===== config.mk =====
export PLATFORM = asap7
export DESIGN_NAME = cpu_datapath
export DESIGN_NICKNAME = d
export VERILOG_FILES = /design/src/rtl/typedefs.sv /design/src/rtl/alu.sv /design/src/rtl/cpu_datapath.sv
export SDC_FILE = /design/constraint.sdc
export NUM_CORES = 1
export LEC_CHECK = 0
export BUFFER_PORTS_ARGS = -buffer_cell BUFx2_ASAP7_75t_R
export CORE_MARGIN = 1
export CORE_UTILIZATION = 57
export CORNER = BC
export CTS_BUF_LIST = BUFx8_ASAP7_75t_R
export CTS_CLUSTER_SIZE = 12
export DETAILED_ROUTE_END_ITERATION = 6
export PLACE_DENSITY = 0.82
export SLEW_MARGIN = 20
export SYNTH_ARGS = -nofsm -noshare
export SYNTH_HDL_FRONTEND = slang
export SYNTH_SLANG_ARGS = --single-unit

===== constraint.sdc =====
# times in ps, capacitances in fF
create_clock -name clk -period 270 [get_ports clk]
set_input_delay 0 -clock clk [delete_from_list [all_inputs] [get_ports clk]]
set_output_delay 0 -clock clk [all_outputs]
set_load 2 [all_outputs]

===== src/rtl/typedefs.sv =====
// Shared VeriRISC types and widths for the control/datapath pair.
package typedefs;

    localparam int AW      = 5;
    localparam int DW      = 8;
    localparam int OPC_MSB = DW - 1;
    localparam int OPC_LSB = DW - 3;

    typedef enum logic [2:0] {
        HLT, SKZ, ADD, AND, XOR, LDA, STO, JMP
    } opcode_t;

    typedef enum logic [2:0] {
        INST_ADDR, INST_FETCH, INST_LOAD, IDLE,
        OP_ADDR, OP_FETCH, ALU_OP, STORE
    } state_t;

endpackage


===== src/rtl/alu.sv =====
// Combinational VeriRISC ALU: accumulator operand a, memory operand b.
module alu
    import typedefs::*;
#(
    parameter int DW = typedefs::DW
) (
    input  opcode_t         opcode,
    input  logic [DW-1:0]   a,
    input  logic [DW-1:0]   b,
    output logic [DW-1:0]   y
);

    always_comb begin
        y = a;
        case (opcode)
            ADD:     y = a + b;
            AND:     y = a & b;
            XOR:     y = a ^ b;
            LDA:     y = b;
            default: y = a;
        endcase
    end

endmodule


===== src/rtl/cpu_datapath.sv =====
// VeriRISC datapath: PC, IR, AC and memory addressing. Repeated strobes from
// control are filtered so each instruction has exactly one architectural effect.
module cpu_datapath
    import typedefs::*;
#(
    parameter int AW = typedefs::AW,
    parameter int DW = typedefs::DW
) (
    input  logic            clk,
    input  logic            rst,
    input  logic            load_ac,
    input  logic            inc_pc,
    input  logic            load_pc,
    input  logic            load_ir,
    input  logic            halt,
    input  logic [DW-1:0]   mem_rdata,
    output opcode_t         opcode,
    output logic            zero,
    output logic [AW-1:0]   ir_addr,
    output logic [AW-1:0]   pc,
    output logic [DW-1:0]   ac,
    output logic [AW-1:0]   mem_addr,
    output logic [DW-1:0]   mem_wdata,
    output logic            halted
);

    logic [DW-1:0] ir;
    logic [DW-1:0] alu_out;
    state_t        phase;
    logic          ac_done;
    logic [1:0]    inc_cnt;
    logic          fetch;

    assign opcode    = opcode_t'(ir[DW-1 -: 3]);
    assign ir_addr   = ir[AW-1:0];
    assign zero      = (ac == '0);
    assign fetch     = (phase < OP_ADDR);
    assign mem_addr  = fetch ? pc : ir_addr;
    assign mem_wdata = ac;

    alu #(.DW(DW)) u_alu (
        .opcode (opcode),
        .a      (ac),
        .b      (mem_rdata),
        .y      (alu_out)
    );

    always_ff @(posedge clk) begin
        if (rst) begin
            phase   <= INST_ADDR;
            pc      <= '0;
            ir      <= '0;
            ac      <= '0;
            halted  <= 1'b0;
            ac_done <= 1'b0;
            inc_cnt <= 2'd0;
        end else begin
            phase <= state_t'(phase + 3'd1);
            if (halt) begin
                halted <= 1'b1;
            end
            if (!halted) begin
                // A simultaneous IR load starts a fresh instruction, so AC is not blocked.
                if (load_ac && (!ac_done || load_ir)) begin
                    ac      <= alu_out;
                    ac_done <= 1'b1;
                end
                if (!halt) begin
                    if (load_pc) begin
                        pc <= ir_addr;
                    end else if (inc_pc && (inc_cnt < 2'd2)) begin
                        pc      <= pc + AW'(1);
                        inc_cnt <= inc_cnt + 2'd1;
                    end
                end
                // Placed last so a new instruction always clears the per-instruction flags.
                if (load_ir) begin
                    ir      <= mem_rdata;
                    ac_done <= 1'b0;
                    inc_cnt <= 2'd0;
                end
            end
        end
    end

endmodule


===== asap7_excerpts/config.mk =====
# Some lines of asap7/config.mk
# The design's config.mk overrides what is set with ?=.
export DONT_USE_CELLS          = *x1p*_ASAP7* *xp*_ASAP7*
export DONT_USE_CELLS          += SDF* ICG*
export IO_PLACER_H             ?= M4
export IO_PLACER_V             ?= M5
export MIN_ROUTING_LAYER       ?= M2
export MIN_CLK_ROUTING_LAYER   ?= M4
export MAX_ROUTING_LAYER       ?= M7

===== asap7_excerpts/tech.lef =====
# Some lines of asap7/lef/asap7_tech_1x_201209.lef
LAYER M1
  TYPE ROUTING ;
  DIRECTION VERTICAL ;
  PITCH 0.036 ;
  WIDTH 0.018 ;
END M1
LAYER M2
  TYPE ROUTING ;
  DIRECTION HORIZONTAL ;
  WIDTH 0.018 ;
  PITCH 0.045 0.036 ;
END M2
LAYER M3
  TYPE ROUTING ;
  DIRECTION VERTICAL ;
  PITCH 0.036 ;
  WIDTH 0.018 ;
END M3
LAYER M4
  TYPE ROUTING ;
  DIRECTION HORIZONTAL ;
  PITCH 0.048 ;
  WIDTH 0.024 ;
END M4
LAYER M5
  TYPE ROUTING ;
  DIRECTION VERTICAL ;
  PITCH 0.048 ;
  WIDTH 0.024 ;
END M5
LAYER M6
  TYPE ROUTING ;
  DIRECTION HORIZONTAL ;
  PITCH 0.064 ;
  WIDTH 0.032 ;
END M6
LAYER M7
  TYPE ROUTING ;
  DIRECTION VERTICAL ;
  PITCH 0.064 ;
  WIDTH 0.032 ;
  TYPE ROUTING ;
  DIRECTION VERTICAL ;
END M7
# Some lines of asap7/lef/asap7sc7p5t_28_R_1x_220121a.lef
SITE asap7sc7p5t
  CLASS CORE ;
  SIZE 0.054 BY 0.270 ;
END asap7sc7p5t

===== asap7_excerpts/setRC.tcl =====
# Some lines of asap7/setRC.tcl
# Resistance in kohm and capacitance in fF, per um of wire. Final timing uses extracted values instead.
set_layer_rc -layer M2 -resistance 4.62311E-02 -capacitance 1.84542E-01
set_layer_rc -layer M3 -resistance 3.63251E-02 -capacitance 1.53955E-01
set_layer_rc -layer M4 -resistance 2.03083E-02 -capacitance 1.89434E-01
set_layer_rc -layer M5 -resistance 1.93005E-02 -capacitance 1.71593E-01
set_layer_rc -layer M6 -resistance 1.18619E-02 -capacitance 1.76146E-01
set_layer_rc -layer M7 -resistance 1.25311E-02 -capacitance 1.47030E-01
set_wire_rc -signal -resistance 3.23151E-02 -capacitance 1.73323E-01
set_wire_rc -clock -resistance 5.13971E-02 -capacitance 1.44549E-01

===== asap7_excerpts/cells.lib =====
/* Parts of the Liberty data used for synthesis and timing (excerpt, values as in the source).
   Cells: for some kinds of gate, the type with the most instances after synthesis (run 1). Some
   cells of the worst setup path after synthesis (run 1) are included. Some of that path's arcs have
   their delay table, with only the index points near the path's slews and loads. Where several
   tables fit an arc's edges, the slowest sets its delay; tables that set no delay on this path are
   left out. Further tables are examples, with their first few index points only. All files have the
   units and conditions of the first. Other cells, attributes and tables are omitted. */
/* asap7/lib/NLDM/asap7sc7p5t_AO_RVT_FF_nldm_211120.lib.gz */
library (asap7sc7p5t_AO_RVT_FF_nldm_211120) {
  delay_model : table_lookup;
  capacitive_load_unit (1,ff);
  leakage_power_unit : "1pW";
  time_unit : "1ps";
  voltage_unit : "1V";
  nom_temperature : 0;
  nom_voltage : 0.77;
  operating_conditions (PVT_0P77V_0C) {
    process : 1;
    temperature : 0;
    voltage : 0.77;
  }
  lu_table_template (delay_template_7x7_x1) {
    variable_1 : input_net_transition;
    variable_2 : total_output_net_capacitance;
  }
  cell (AO21x1_ASAP7_75t_R) {
    area : 0.08748;
    pin (Y) {
      direction : output;
      function : "(A1 * A2) + (B)";
      max_capacitance : 46.08;
      timing () {
        related_pin : "A2";
        timing_sense : positive_unate;
        timing_type : combinational;
        cell_rise (delay_template_7x7_x1) {
          index_1 ("5, 10, 20");
          index_2 ("0.72, 1.44, 2.88");
          values ( \
            "12.3905, 14.6609, 18.7278", \
            "13.773, 16.0403, 20.1113", \
            "15.9433, 18.2661, 22.3658" \
          );
        }
      }
    }
    pin (A1) {
      direction : input;
      capacitance : 0.620008;
    }
    pin (A2) {
      direction : input;
      capacitance : 0.634173;
    }
    pin (B) {
      direction : input;
      capacitance : 0.634463;
    }
  }
}
/* asap7/lib/NLDM/asap7sc7p5t_INVBUF_RVT_FF_nldm_220122.lib.gz */
library (asap7sc7p5t_INVBUF_RVT_FF_nldm_211120) {
  lu_table_template (delay_template_7x7_x1) {
    variable_1 : input_net_transition;
    variable_2 : total_output_net_capacitance;
  }
  cell (INVx1_ASAP7_75t_R) {
    area : 0.04374;
    leakage_power () {
      value : 32.6162;
    }
    pin (Y) {
      direction : output;
      function : "!A";
      max_capacitance : 46.08;
      timing () {
        related_pin : "A";
        timing_sense : negative_unate;
        timing_type : combinational;
        cell_fall (delay_template_7x7_x1) {
          index_1 ("10, 20, 40");
          index_2 ("0.72, 1.44, 2.88, 5.76");
          values ( \
            "5.91043, 7.93671, 11.3697, 17.9746", \
            "7.4414, 10.1602, 14.3589, 21.2492", \
            "9.35102, 13.0167, 18.6943, 27.2499" \
          );
        }
      }
    }
    pin (A) {
      direction : input;
      capacitance : 0.683716;
    }
  }
}
/* asap7/lib/NLDM/asap7sc7p5t_SIMPLE_RVT_FF_nldm_211120.lib.gz */
library (asap7sc7p5t_SIMPLE_RVT_FF_nldm_250407) {
  lu_table_template (delay_template_7x7) {
    variable_1 : input_net_transition;
    variable_2 : total_output_net_capacitance;
  }
  cell (FAx1_ASAP7_75t_R) {
    area : 0.20412;
    pin (CON) {
      direction : output;
      function : "(!A * !B) + (!A * !CI) + (!B * !CI)";
      max_capacitance : 46.08;
      timing () {
        related_pin : "CI";
        timing_sense : negative_unate;
        timing_type : combinational;
        when : "(!A * B)";
        cell_rise (delay_template_7x7) {
          index_1 ("10, 20");
          index_2 ("0.72, 1.44, 2.88");
          values ( \
            "14.9002, 18.8075, 26.4331", \
            "17.9819, 21.8717, 29.5052" \
          );
        }
      }
    }
    pin (SN) {
      direction : output;
      function : "(A * B * !CI) + (A * !B * CI) + (!A * B * CI) + (!A * !B * !CI)";
      max_capacitance : 46.08;
    }
    pin (A) {
      direction : input;
      capacitance : 2.04328;
    }
    pin (B) {
      direction : input;
      capacitance : 2.24198;
    }
    pin (CI) {
      direction : input;
      capacitance : 1.65129;
    }
  }
  cell (NAND2x1_ASAP7_75t_R) {
    area : 0.08748;
    cell_leakage_power : 73.0228;
    leakage_power () {
      value : 73.0228;
    }
    pin (Y) {
      direction : output;
      function : "(!A) + (!B)";
      max_capacitance : 46.08;
    }
    pin (A) {
      direction : input;
      capacitance : 1.07898;
    }
    pin (B) {
      direction : input;
      capacitance : 1.08055;
    }
  }
  cell (XOR2x2_ASAP7_75t_R) {
    area : 0.16038;
    pin (Y) {
      direction : output;
      function : "(A * !B) + (!A * B)";
      max_capacitance : 92.16;
      timing () {
        related_pin : "A";
        timing_sense : non_unate;
        timing_type : combinational;
        cell_rise (delay_template_7x7) {
          index_1 ("5, 10, 20");
          index_2 ("1.44, 2.88");
          values ( \
            "23.4709, 26.0977", \
            "24.9618, 27.5928", \
            "27.5547, 30.1879" \
          );
        }
      }
    }
    pin (A) {
      direction : input;
      capacitance : 0.995826;
    }
    pin (B) {
      direction : input;
      capacitance : 1.08174;
    }
  }
}
/* asap7/lib/NLDM/asap7sc7p5t_SEQ_RVT_FF_nldm_220123.lib */
library (asap7sc7p5t_SEQ_RVT_FF_nldm_220123) {
  lu_table_template (delay_template_7x7) {
    variable_1 : input_net_transition;
    variable_2 : total_output_net_capacitance;
  }
  power_lut_template (passive_power_template_7x1) {
    variable_1 : input_transition_time;
  }
  cell (DFFHQNx1_ASAP7_75t_R) {
    area : 0.2916;
    leakage_power () {
      value : 150.698;
    }
    pin (QN) {
      direction : output;
      function : "IQN";
      max_capacitance : 46.08;
      timing () {
        related_pin : "CLK";
        timing_sense : non_unate;
        timing_type : rising_edge;
        cell_rise (delay_template_7x7) {
          index_1 ("5, 10, 20");
          index_2 ("1.44, 2.88");
          values ( \
            "37.0862, 42.5329", \
            "38.6193, 44.0722", \
            "41.225, 46.6707" \
          );
        }
      }
    }
    pin (CLK) {
      direction : input;
      capacitance : 0.52201;
      internal_power () {
        when : "(!D * !QN)";
        fall_power (passive_power_template_7x1) {
          index_1 ("5, 10, 20");
          values ( \
            "0.729938, 0.724046, 0.718802" \
          );
        }
      }
    }
    pin (D) {
      direction : input;
      capacitance : 0.62135;
    }
    ff (IQN,IQNN) {
      clocked_on : "CLK";
      next_state : "!D";
    }
  }
}

Word-level counts from Yosys, hierarchy flattened
Index checks and enable logic that the tools add are counted.
{"block": "word_totals", "out_inout_bits": 36, "inputBits": 15, "elab_cells": 47, "register_bits": 28}
{"block": "op_classes", "muxes": 10, "reduce_logical": 14, "n_bitwise": 4, "n_addsub": 4, "magnitude_cmp": 2, "eq_ne": 6}
{"cell": "$pmux 8 s4", "n": 1}
{"cell": "$mux 5", "n": 3}
{"cell": "$add 8x8->8", "n": 1}
{"cell": "$and 8x8->8", "n": 1}
{"cell": "$logic_not 8->1", "n": 1}
{"cell": "$mux 2", "n": 4}
{"cell": "$xor 8x8->8", "n": 1}
{"cell": "$eq 3x2->1 const B", "n": 2}
{"cell": "$eq 3x3->1 const B", "n": 2}
{"cell": "$reduce_and 3->1", "n": 2}
{"cell": "$reduce_bool 2->1", "n": 3}
{"cell": "$add 5x1->5 const B", "n": 1}
{"cell": "$reduce_and 2->1", "n": 2}
{"cell": "$reduce_and 4->1", "n": 1}
{"cell": "$reduce_bool 4->1", "n": 1}
{"cell": "$add 3x1->3 const B", "n": 1}
{"cell": "$lt 3x3->1 const B", "n": 1}
{"cell": "$add 2x1->2 const B", "n": 1}
{"cell": "$logic_and 1x1->1", "n": 2}
{"cell": "$lt 2x2->1 const B", "n": 1}
{"cell": "$mux 1", "n": 2}
{"cell": "$ne 2x1->1 const B", "n": 1}
{"cell": "$ne 2x2->1 const B", "n": 1}
{"cell": "$not 1->1", "n": 2}
{"cell": "2 further kinds", "n": 2}

Logic depth before layout (Yosys ltp)
Gate-level depths: netlist (run 1).
{"block": "depth", "ltp_word": 6, "mapped_depth": 9, "mapped_depth_nobuf": 9}

By module
From an unflattened synthesis (run 1), not the netlist that was laid out.
{"block": "hier_totals", "cells_unflattened": 300, "hier_area_um2": 34.234}
{"module": "cpu_datapath", "area_per_inst_um2": 19.945, "seq_area_each_um2": 8.165, "cells_per_inst": 163, "instances": 1}
{"module": "alu", "area_per_inst_um2": 14.288, "seq_area_each_um2": 0.000, "cells_per_inst": 137, "instances": 1}

Worst setup path after synthesis (run 1)
No wires, ideal clock.
{"block": "synth_timing", "kind": "register to register", "startpoint": "register ac[0]", "endpoint": "register ac[4]", "path_buffers": 0, "t_required_ps": 254.7, "period_less_slack_ps": 219.3, "path_stages_with_launch": 10, "t_arrival_ps": 204.0, "setup_slack_ps": 50.7, "setup_time_ps": 15.3, "path_cell_list": "DFFHQNx1 INVx1 AND2x2 FAx1 INVx1 MAJx2 MAJx2 XOR2x2 AO21x1 AND3x1"}
{"block": "synth_via", "elab_chain_cells": 2}
{"item": "start: declaration", "line_no": "cpu_datapath.sv:21", "source": "output logic [DW-1:0] ac,"}
{"item": "start signal: assignment", "line_no": "cpu_datapath.sv:65", "source": "ac <= alu_out;"}
{"item": "$add 8x8->8", "line_no": "alu.sv:16", "source": "ADD: y = a + b;"}
{"item": "$pmux 8 s4", "line_no": "alu.sv:15", "source": "case (opcode)"}
No other way between the ends.
A chain may end at the register's enable or synchronous reset.

Final worst setup path (run 1)
Ends and elaborated chain as after synthesis.

Cells and area after synthesis (run 1), for the excerpt's cell types
{"lib_cell": "INVx1", "n": 31, "total_area_um2": 1.356}
{"lib_cell": "DFFHQNx1", "n": 28, "total_area_um2": 8.165}
{"lib_cell": "NAND2x1", "n": 27, "total_area_um2": 2.362}
{"lib_cell": "AO21x1", "n": 22, "total_area_um2": 1.925}
{"lib_cell": "XOR2x2", "n": 5, "total_area_um2": 0.802}
{"lib_cell": "FAx1", "n": 1, "total_area_um2": 0.204}
{"lib_cell": "other types (36)", "n": 148, "total_area_um2": 16.286}
{"lib_cell": "all cells", "n": 262, "total_area_um2": 31.099}

Slew, load and delay along the worst setup path after synthesis (run 1)
No wires, ideal clock.
{"block": "synth_launch", "kind": "register to register", "launch_clock_arrival_ps": 0.0}
{"lib_cell": "DFFHQNx1", "pins": "CLK->QN", "edge_in_out": "rise->rise", "input_transition_ps": 0.0, "fanout": 3, "load_fF": 2.28, "arc_delay_ps": 38.7, "out_arrival_ps": 38.7}
{"lib_cell": "INVx1", "pins": "A->Y", "edge_in_out": "rise->fall", "input_transition_ps": 22.4, "fanout": 4, "load_fF": 3.74, "arc_delay_ps": 17.0, "out_arrival_ps": 55.7}
{"lib_cell": "AND2x2", "pins": "A->Y", "edge_in_out": "fall->fall", "input_transition_ps": 22.6, "fanout": 2, "load_fF": 3.03, "arc_delay_ps": 23.0, "out_arrival_ps": 78.7}
{"lib_cell": "FAx1", "pins": "CI->CON", "edge_in_out": "fall->rise", "input_transition_ps": 11.3, "fanout": 2, "load_fF": 1.70, "arc_delay_ps": 20.6, "out_arrival_ps": 99.3}
{"lib_cell": "INVx1", "pins": "A->Y", "edge_in_out": "rise->fall", "input_transition_ps": 36.2, "fanout": 1, "load_fF": 1.08, "arc_delay_ps": 10.7, "out_arrival_ps": 110.0}
{"lib_cell": "MAJx2", "pins": "C->Y", "edge_in_out": "fall->fall", "input_transition_ps": 13.3, "fanout": 2, "load_fF": 1.61, "arc_delay_ps": 21.9, "out_arrival_ps": 131.9}
{"lib_cell": "MAJx2", "pins": "C->Y", "edge_in_out": "fall->fall", "input_transition_ps": 9.2, "fanout": 1, "load_fF": 1.00, "arc_delay_ps": 19.8, "out_arrival_ps": 151.8}
{"lib_cell": "XOR2x2", "pins": "A->Y", "edge_in_out": "fall->rise", "input_transition_ps": 7.7, "fanout": 1, "load_fF": 0.63, "arc_delay_ps": 22.8, "out_arrival_ps": 174.6}
{"lib_cell": "AO21x1", "pins": "A2->Y", "edge_in_out": "rise->rise", "input_transition_ps": 6.7, "fanout": 1, "load_fF": 0.61, "arc_delay_ps": 12.5, "out_arrival_ps": 187.1}
{"lib_cell": "AND3x1", "pins": "B->Y", "edge_in_out": "rise->rise", "input_transition_ps": 7.7, "fanout": 1, "load_fF": 0.62, "arc_delay_ps": 16.9, "out_arrival_ps": 204.0}
{"block": "synth_path_end", "t_arrival_ps": 204.0, "t_required_ps": 254.7, "setup_slack_ps": 50.7}

==> flow_summary.yaml, run 1 <==
outcome:
  outcome: "completed"
route:
  wl_um: 629
  viasPerCell: 6.75
  drcViolationCount: 0
  post_drt_wl_per_cell_um: 1.71
  detail-route-antenna-nets: 0
  first_iter_violations: 56
  vias: 2477
  dr.pass1.iters: 4
clocking:
  cts-root-buf: "BUFx8"
  postCtsHoldBufs: 19
  cts_tree: "built"
  h-tree-depth: 1
  cts.sinks: 28
  clk_pin_slew_ps: 16
  cts_buffers: 3
  cts_max_path_buffers: 2
  post-cts-setup-buffers: 0
  post_cts_resized: 0
  clock_latency_ps: 36
timing:
  clock_skew_ps: 3.17
  hold_viol_final: 0
  finalCritPeriodShare_pct: 80.1
  tns_ps: 0
  tightest_slew_ps: 98.5
  setup-violations-final: 0
  slew_headroom_pct: 69.2
  rsz0062_at_grt: "no"
  fmax_ghz: 4.63
  finalCriticalPeriod_ps: 216
  worst_slack_ps: 53.8
  slew_viol_final: 0
placement:
  gp_congestion: 0.525
  io_buffer_count: 50
  place_ws_ps: 49.3
  place_inst: 345
  post-dp-hpwl_um: 474
min_path:
  worstHoldPathType: "primary input to flop"
  whs_endpoint: "pc[2]"
  min_from: "rst"
  hold_depth: 4
floorplanning:
  start_util_pct: 58.1
  dieArea_sq_um: 88.1
  die_height_um: 9.39
  pin_count: 51
  rows: 27
  die_width_um: 9.39
  design.core.area_sq_um: 53.5
synthesis:
  syn_area_per_cell_sq_um: 0.119
  yosysWarnings: 1
  netlist_area_sq_um: 31.1
  syn_inst: 262
  synth_fp_nets: 278
  async_flop_share_pct: 0
  ys_seq_area_share_pct: 26.3
  synthFlopType: "DFFHQNx1"
  ys_ff_latch: 28
  ys_types: 42
setup_path:
  crit_path_start_kind: "flop"
  rr_worst_depth: 9
  cp-end-kind: "flop"
  regToRegEndpoint: "ac[4]"
  ff2ff_setup_slack_ps: 54
  r2r_start: "ac[0]"
  cp_max_fo: 4
  cp.required_ps: 300
  critPathArrivalTime_ps: 246
  path_class: "flop to flop"
layout:
  final_cells: 367
  fin_nets: 331
  syn_to_final_growth_pct: 16.7
  drive_above_1_share_pct: 45.0
  diodes: 0
power:
  p_leak_uw: 0.0229
  peakVddDrop_uv: 4190
  totalPowerFinal_uw: 459
  p_per_area_mw_per_mm2: 12700
global_route:
  grt_pass1_wl_um: 1050
  grt_max_degree: 20
  grt_pass1_vias: 2368
  grt_use_total_pct: 9.05
  overflow: 0
flow_run:
  drv_cap: 0
==> through the flow <==
step | hold slack (ps) | utilization (%) | instance area (sq um)
after CTS | 1.37 | 67.8 | 36.3
after detailed placement | 18.6 | 64.2 | 34.4
after global routing | 1.62 | 67.8 | 36.3
after global placement | 18.6 | 64.2 | 34.4
final | 0.632 | 67.8 | 36.3
after floorplan | 4.73 | - | 31.1
==> flip-flops by register name, summed over array words and instances, names as in the netlist <==
register and cells:
pc 5, phase 3, ac_done 1, inc_cnt 2, ir 8, halted 1, ac 8
==> power by group <==
group	switching (uW)	total [uW]	internal, uW	leakage [uW]
clock network	47.8	98.7	50.8	0.000457
registers	21.0	193	172	0.00455
logic	79.2	167	88.0	0.0179
==> kinds of logic (layout without fill, tap and decap cells) <==
logic type      after synthesis  after routing  synth area share (%)
simple gates                 82             82                  24.3
compound gates               78             78                  29.4
buf+inv                      58            109                  12.0
flops                        28             28                  26.3
xor+xnor                     11             11                  5.72
fa+ha+maj                     5              5                  2.34
==> cells in the final DEF, fill, tap and decap left out, types with 2 or more instances in the layout <==
cell / instances
OR3x1: 10
OAI21x1: 4
AO22x1: 5
XOR2x2: 5
OA211x2: 15
MAJx2: 4
AO21x1: 22
AND2x2: 10
AND4x1: 2
AND5x1: 2
INVx1: 31
INVx2: 3
AO211x2: 2
AND2x4: 2
DFFHQNx1: 28
NAND2x1: 27
NOR2x1: 7
OR4x1: 2
XNOR2x2: 5
OA21x2: 12
BUFx8: 3
AO221x1: 6
BUFx2: 69
AND3x1: 14
AOI21x1: 6
INVx5: 2
==> synth_stat cells (6+ instances only) <==
library cell  count  area share, %
AND2x2           10            2.8
AND3x1           14            3.9
AO21x1           22            6.2
AO221x1           6            2.8
AOI21x1           6            2.3
BUFx2            14            3.3
DFFHQNx1         28             26
INVx1            31            4.4
NAND2x1          27            7.6
NOR2x1            7            2.0
OA211x2          15            5.6
OA21x2           12            3.9
OR3x1            10            2.8
==> how the worst max path moves through the flow <==
stage                     slack [ps]  depth (start not counted)  endpoint  startpoint
after floorplan                   51                          9     ac[4]       ac[0]
after global placement            52                          9     ac[4]       ac[0]
after detailed placement          49                          9     ac[4]       ac[0]
after CTS                         54                          9     ac[4]       ac[0]
after global routing              45                          9     ac[4]       ac[0]
final                             54                          9     ac[4]       ac[0]
==> worst max-delay path, cell delays in order (launching register included) <==
cell and delay, ps:
DFFHQNx1 43, INVx1 15, AND2x2 22, FAx1 21, INVx1 11, MAJx2 23, MAJx2 20, XOR2x2 23
AO21x1 13, AND3x1 17
==> cell type report <==
cell class,count,area (sq um)
Multi-Input combinational cell,176,19.2
Fill cell,328,17.2
Sequential cell,28,8.16
Timing Repair Buffer,69,5.03
Inverter,37,1.81
Tap cell,54,1.57
Clock buffer,3,0.525
==> metal layers <==
metal  global-route usage [%]  up-vias  wire length, um
M1                          -      997                -
M2                       19.7     1314              231
M3                       18.6      140              309
M4                       2.47       26               62
M5                       3.07        0               26
M6                          0        0                0
M7                          0        -                0
Note: power is estimated with default switching activity, not from simulation.
==> inputs of run 2 (changes only) <==
--- a/config.mk
+++ b/config.mk
@@ -7,12 +7,12 @@
 export LEC_CHECK = 0
 export BUFFER_PORTS_ARGS = -buffer_cell BUFx2_ASAP7_75t_R
 export CORE_MARGIN = 1
-export CORE_UTILIZATION = 57
+export CORE_UTILIZATION = 52
 export CORNER = BC
 export CTS_BUF_LIST = BUFx8_ASAP7_75t_R
 export CTS_CLUSTER_SIZE = 12
 export DETAILED_ROUTE_END_ITERATION = 6
-export PLACE_DENSITY = 0.82
+export PLACE_DENSITY = 0.79
 export SLEW_MARGIN = 20
 export SYNTH_ARGS = -nofsm -noshare
 export SYNTH_HDL_FRONTEND = slang
==> constraint.sdc (replaced) <==
# times in ps, capacitances in fF
create_clock -name clk -period 170 [get_ports clk]
set_input_delay 0 -clock clk [delete_from_list [all_inputs] [get_ports clk]]
set_output_delay 0 -clock clk [all_outputs]
set_load 2 [all_outputs]
==> run 2 against run 1 <==
Against the previous run: largest cell class unchanged; die area rose by 7.5%; cell area rose by 12%; combinational power rose by 98%; via count rose by 9.0%; hold slack improved by 0.31 ps; largest power group is now combinational logic; the flow now finishes with violations (setup timing).
==> flow_summary.yaml, run 2 (synthesis results as in run 1) <==
timing:
  clock_skew_ps: 2.23
  fmax_ghz: 5.01
  finalCritPeriodShare_pct: 117
  slew_viol_final: 0
  finalCriticalPeriod_ps: 200
  tns_ps: -137
  slew_headroom_pct: 71.0
  setup-violations-final: 7
  worst_slack_ps: -29.6
  hold_viol_final: 0
  rsz0062_at_grt: "yes"
  tightest_slew_ps: 92.7
global_route:
  grt_max_degree: 20
  overflow: 0
  grt_use_total_pct: 9.20
  grt_pass1_wl_um: 1160
  grt_pass1_vias: 2537
clocking:
  cts_tree: "built"
  cts_max_path_buffers: 2
  cts-root-buf: "BUFx8"
  h-tree-depth: 1
  cts.sinks: 28
  clk_pin_slew_ps: 15
  cts_buffers: 3
  clock_latency_ps: 36
power:
  p_per_area_mw_per_mm2: 19900
  p_leak_uw: 0.0286
  p_sw_uw: 252
  peakVddDrop_uv: 7030
  totalPowerFinal_uw: 814
  power_frac_seq_pct: 36.7
  intPower_uw: 562
  swShare_pct: 31.0
  combPwrFrac_pct: 40.5
  clkPwrFrac_pct: 22.8
route:
  dr.pass1.iters: 4
  post_drt_wl_per_cell_um: 1.72
  drcViolationCount: 0
  wl_um: 706
  vias: 2699
  detail-route-antenna-nets: 0
  first_iter_violations: 52
  viasPerCell: 6.58
layout:
  fin_nets: 371
  diodes: 0
  seq_area_sq_um: 8.19
  nFillCells: 298
  drive_above_1_share_pct: 52.8
  reg_top3: "ac x8, ir x8, pc x5"
  final_cells: 410
  final_cell_mix: "BUFx2 (63), BUFx3 (38), INVx1 (29)"
  multiInputGateArea_sq_um: 19.4
  syn_to_final_growth_pct: 31.3
  final_common_cell: "BUFx2"
setup_path:
  cp-end-kind: "flop"
  cp.required_ps: 198
  path_class: "flop to flop"
  critPathArrivalTime_ps: 228
  cp_max_fo: 2
  crit_path_start_kind: "flop"
floorplanning:
  rows: 28
  design.core.area_sq_um: 58.0
  die_height_um: 9.73
  die_width_um: 9.73
  pin_count: 51
  start_util_pct: 53.6
  dieArea_sq_um: 94.7
outcome:
  violations: "setup timing"
  outcome: "complete, but fails checks"
placement:
  gp_congestion: 0.534
  post-dp-hpwl_um: 548
  place_inst: 387
  io_buffer_count: 50
min_path:
  worstHoldPathType: "primary input to flop"
flow_run:
  drv_cap: 0
## run 2: path summary, 6_finish.rpt
| check | start | to | slack [ps] | cells after the start |
|---|---|---|---|---|
| max | ac[0] | ac[4] | -30 | 9 |
| max reg2reg | ac[0] | ac[4] | -30 | 9 |
| min reg2reg | inc_cnt[1] | inc_cnt[1] | 36 | 1 |
| min | load_ir | inc_cnt[1] | 0.9 | 4 |
## run 2: area by class of cell
type                            count  share of cell area, %
Timing Repair Buffer              109                   22.3
Sequential cell                    28                   20.1
Inverter                           37                   4.50
Multi-Input combinational cell    176                   47.5
Tap cell                           56                   4.00
Clock buffer                        4                   1.71
## run 2: worst max-delay path: stages, from the launching register on
cell	delay, ps
DFFHQNx1	43
INVx2	8
AND2x4	15
FAx1	21
INVx1	9
MAJx2	22
MAJx2	20
XOR2x2	23
AO21x1	13
AND3x1	17
## run 2: timing repair
| item | CTS | global route |
|---|---|---|
| hold endpoints to repair | 13 | 0 |
| pin swaps | 2 | 8 |
| gates cloned | 0 | 0 |
| setup buffers | 4 | 2 |
| gates resized for setup | 3 | 1 |
| endpoints found under the setup margin | 8 | 8 |
| hold buffers | 14 | 0 |
## run 2: metrics by stage
step                      utilization (%)  cell area, sq um  hold WS [ps]  worst slack, ps
after floorplan                         -              31.2          4.73            -36.5
after global placement               66.4              38.5          18.1            -35.7
after detailed placement             66.4              38.5          19.0            -37.9
after CTS                            70.2              40.7          1.31            -27.7
after global routing                 70.4              40.8         0.393            -36.3
final                                70.4              40.8         0.941            -29.6
## run 2: power groups by stage
stage	combinational, uW	sequential [uW]	clock (uW)
final	330	298	186
after global routing	343	300	193
after detailed placement	313	307	0
after floorplan	223	304	0
after CTS	329	299	188
after global placement	309	307	0
## run 2: routing by layer
metal | up-vias | track usage [%] | share of wire (%) | wire, um
M1 | 1078 | - | - | -
M2 | 1437 | 19.7 | 35 | 245
M3 | 160 | 19.6 | 51 | 361
M4 | 24 | 2.36 | 11 | 77
M5 | 0 | 2.55 | 3.0 | 21
M6 | 0 | 0 | 0 | 0
M7 | - | 0 | 0 | 0
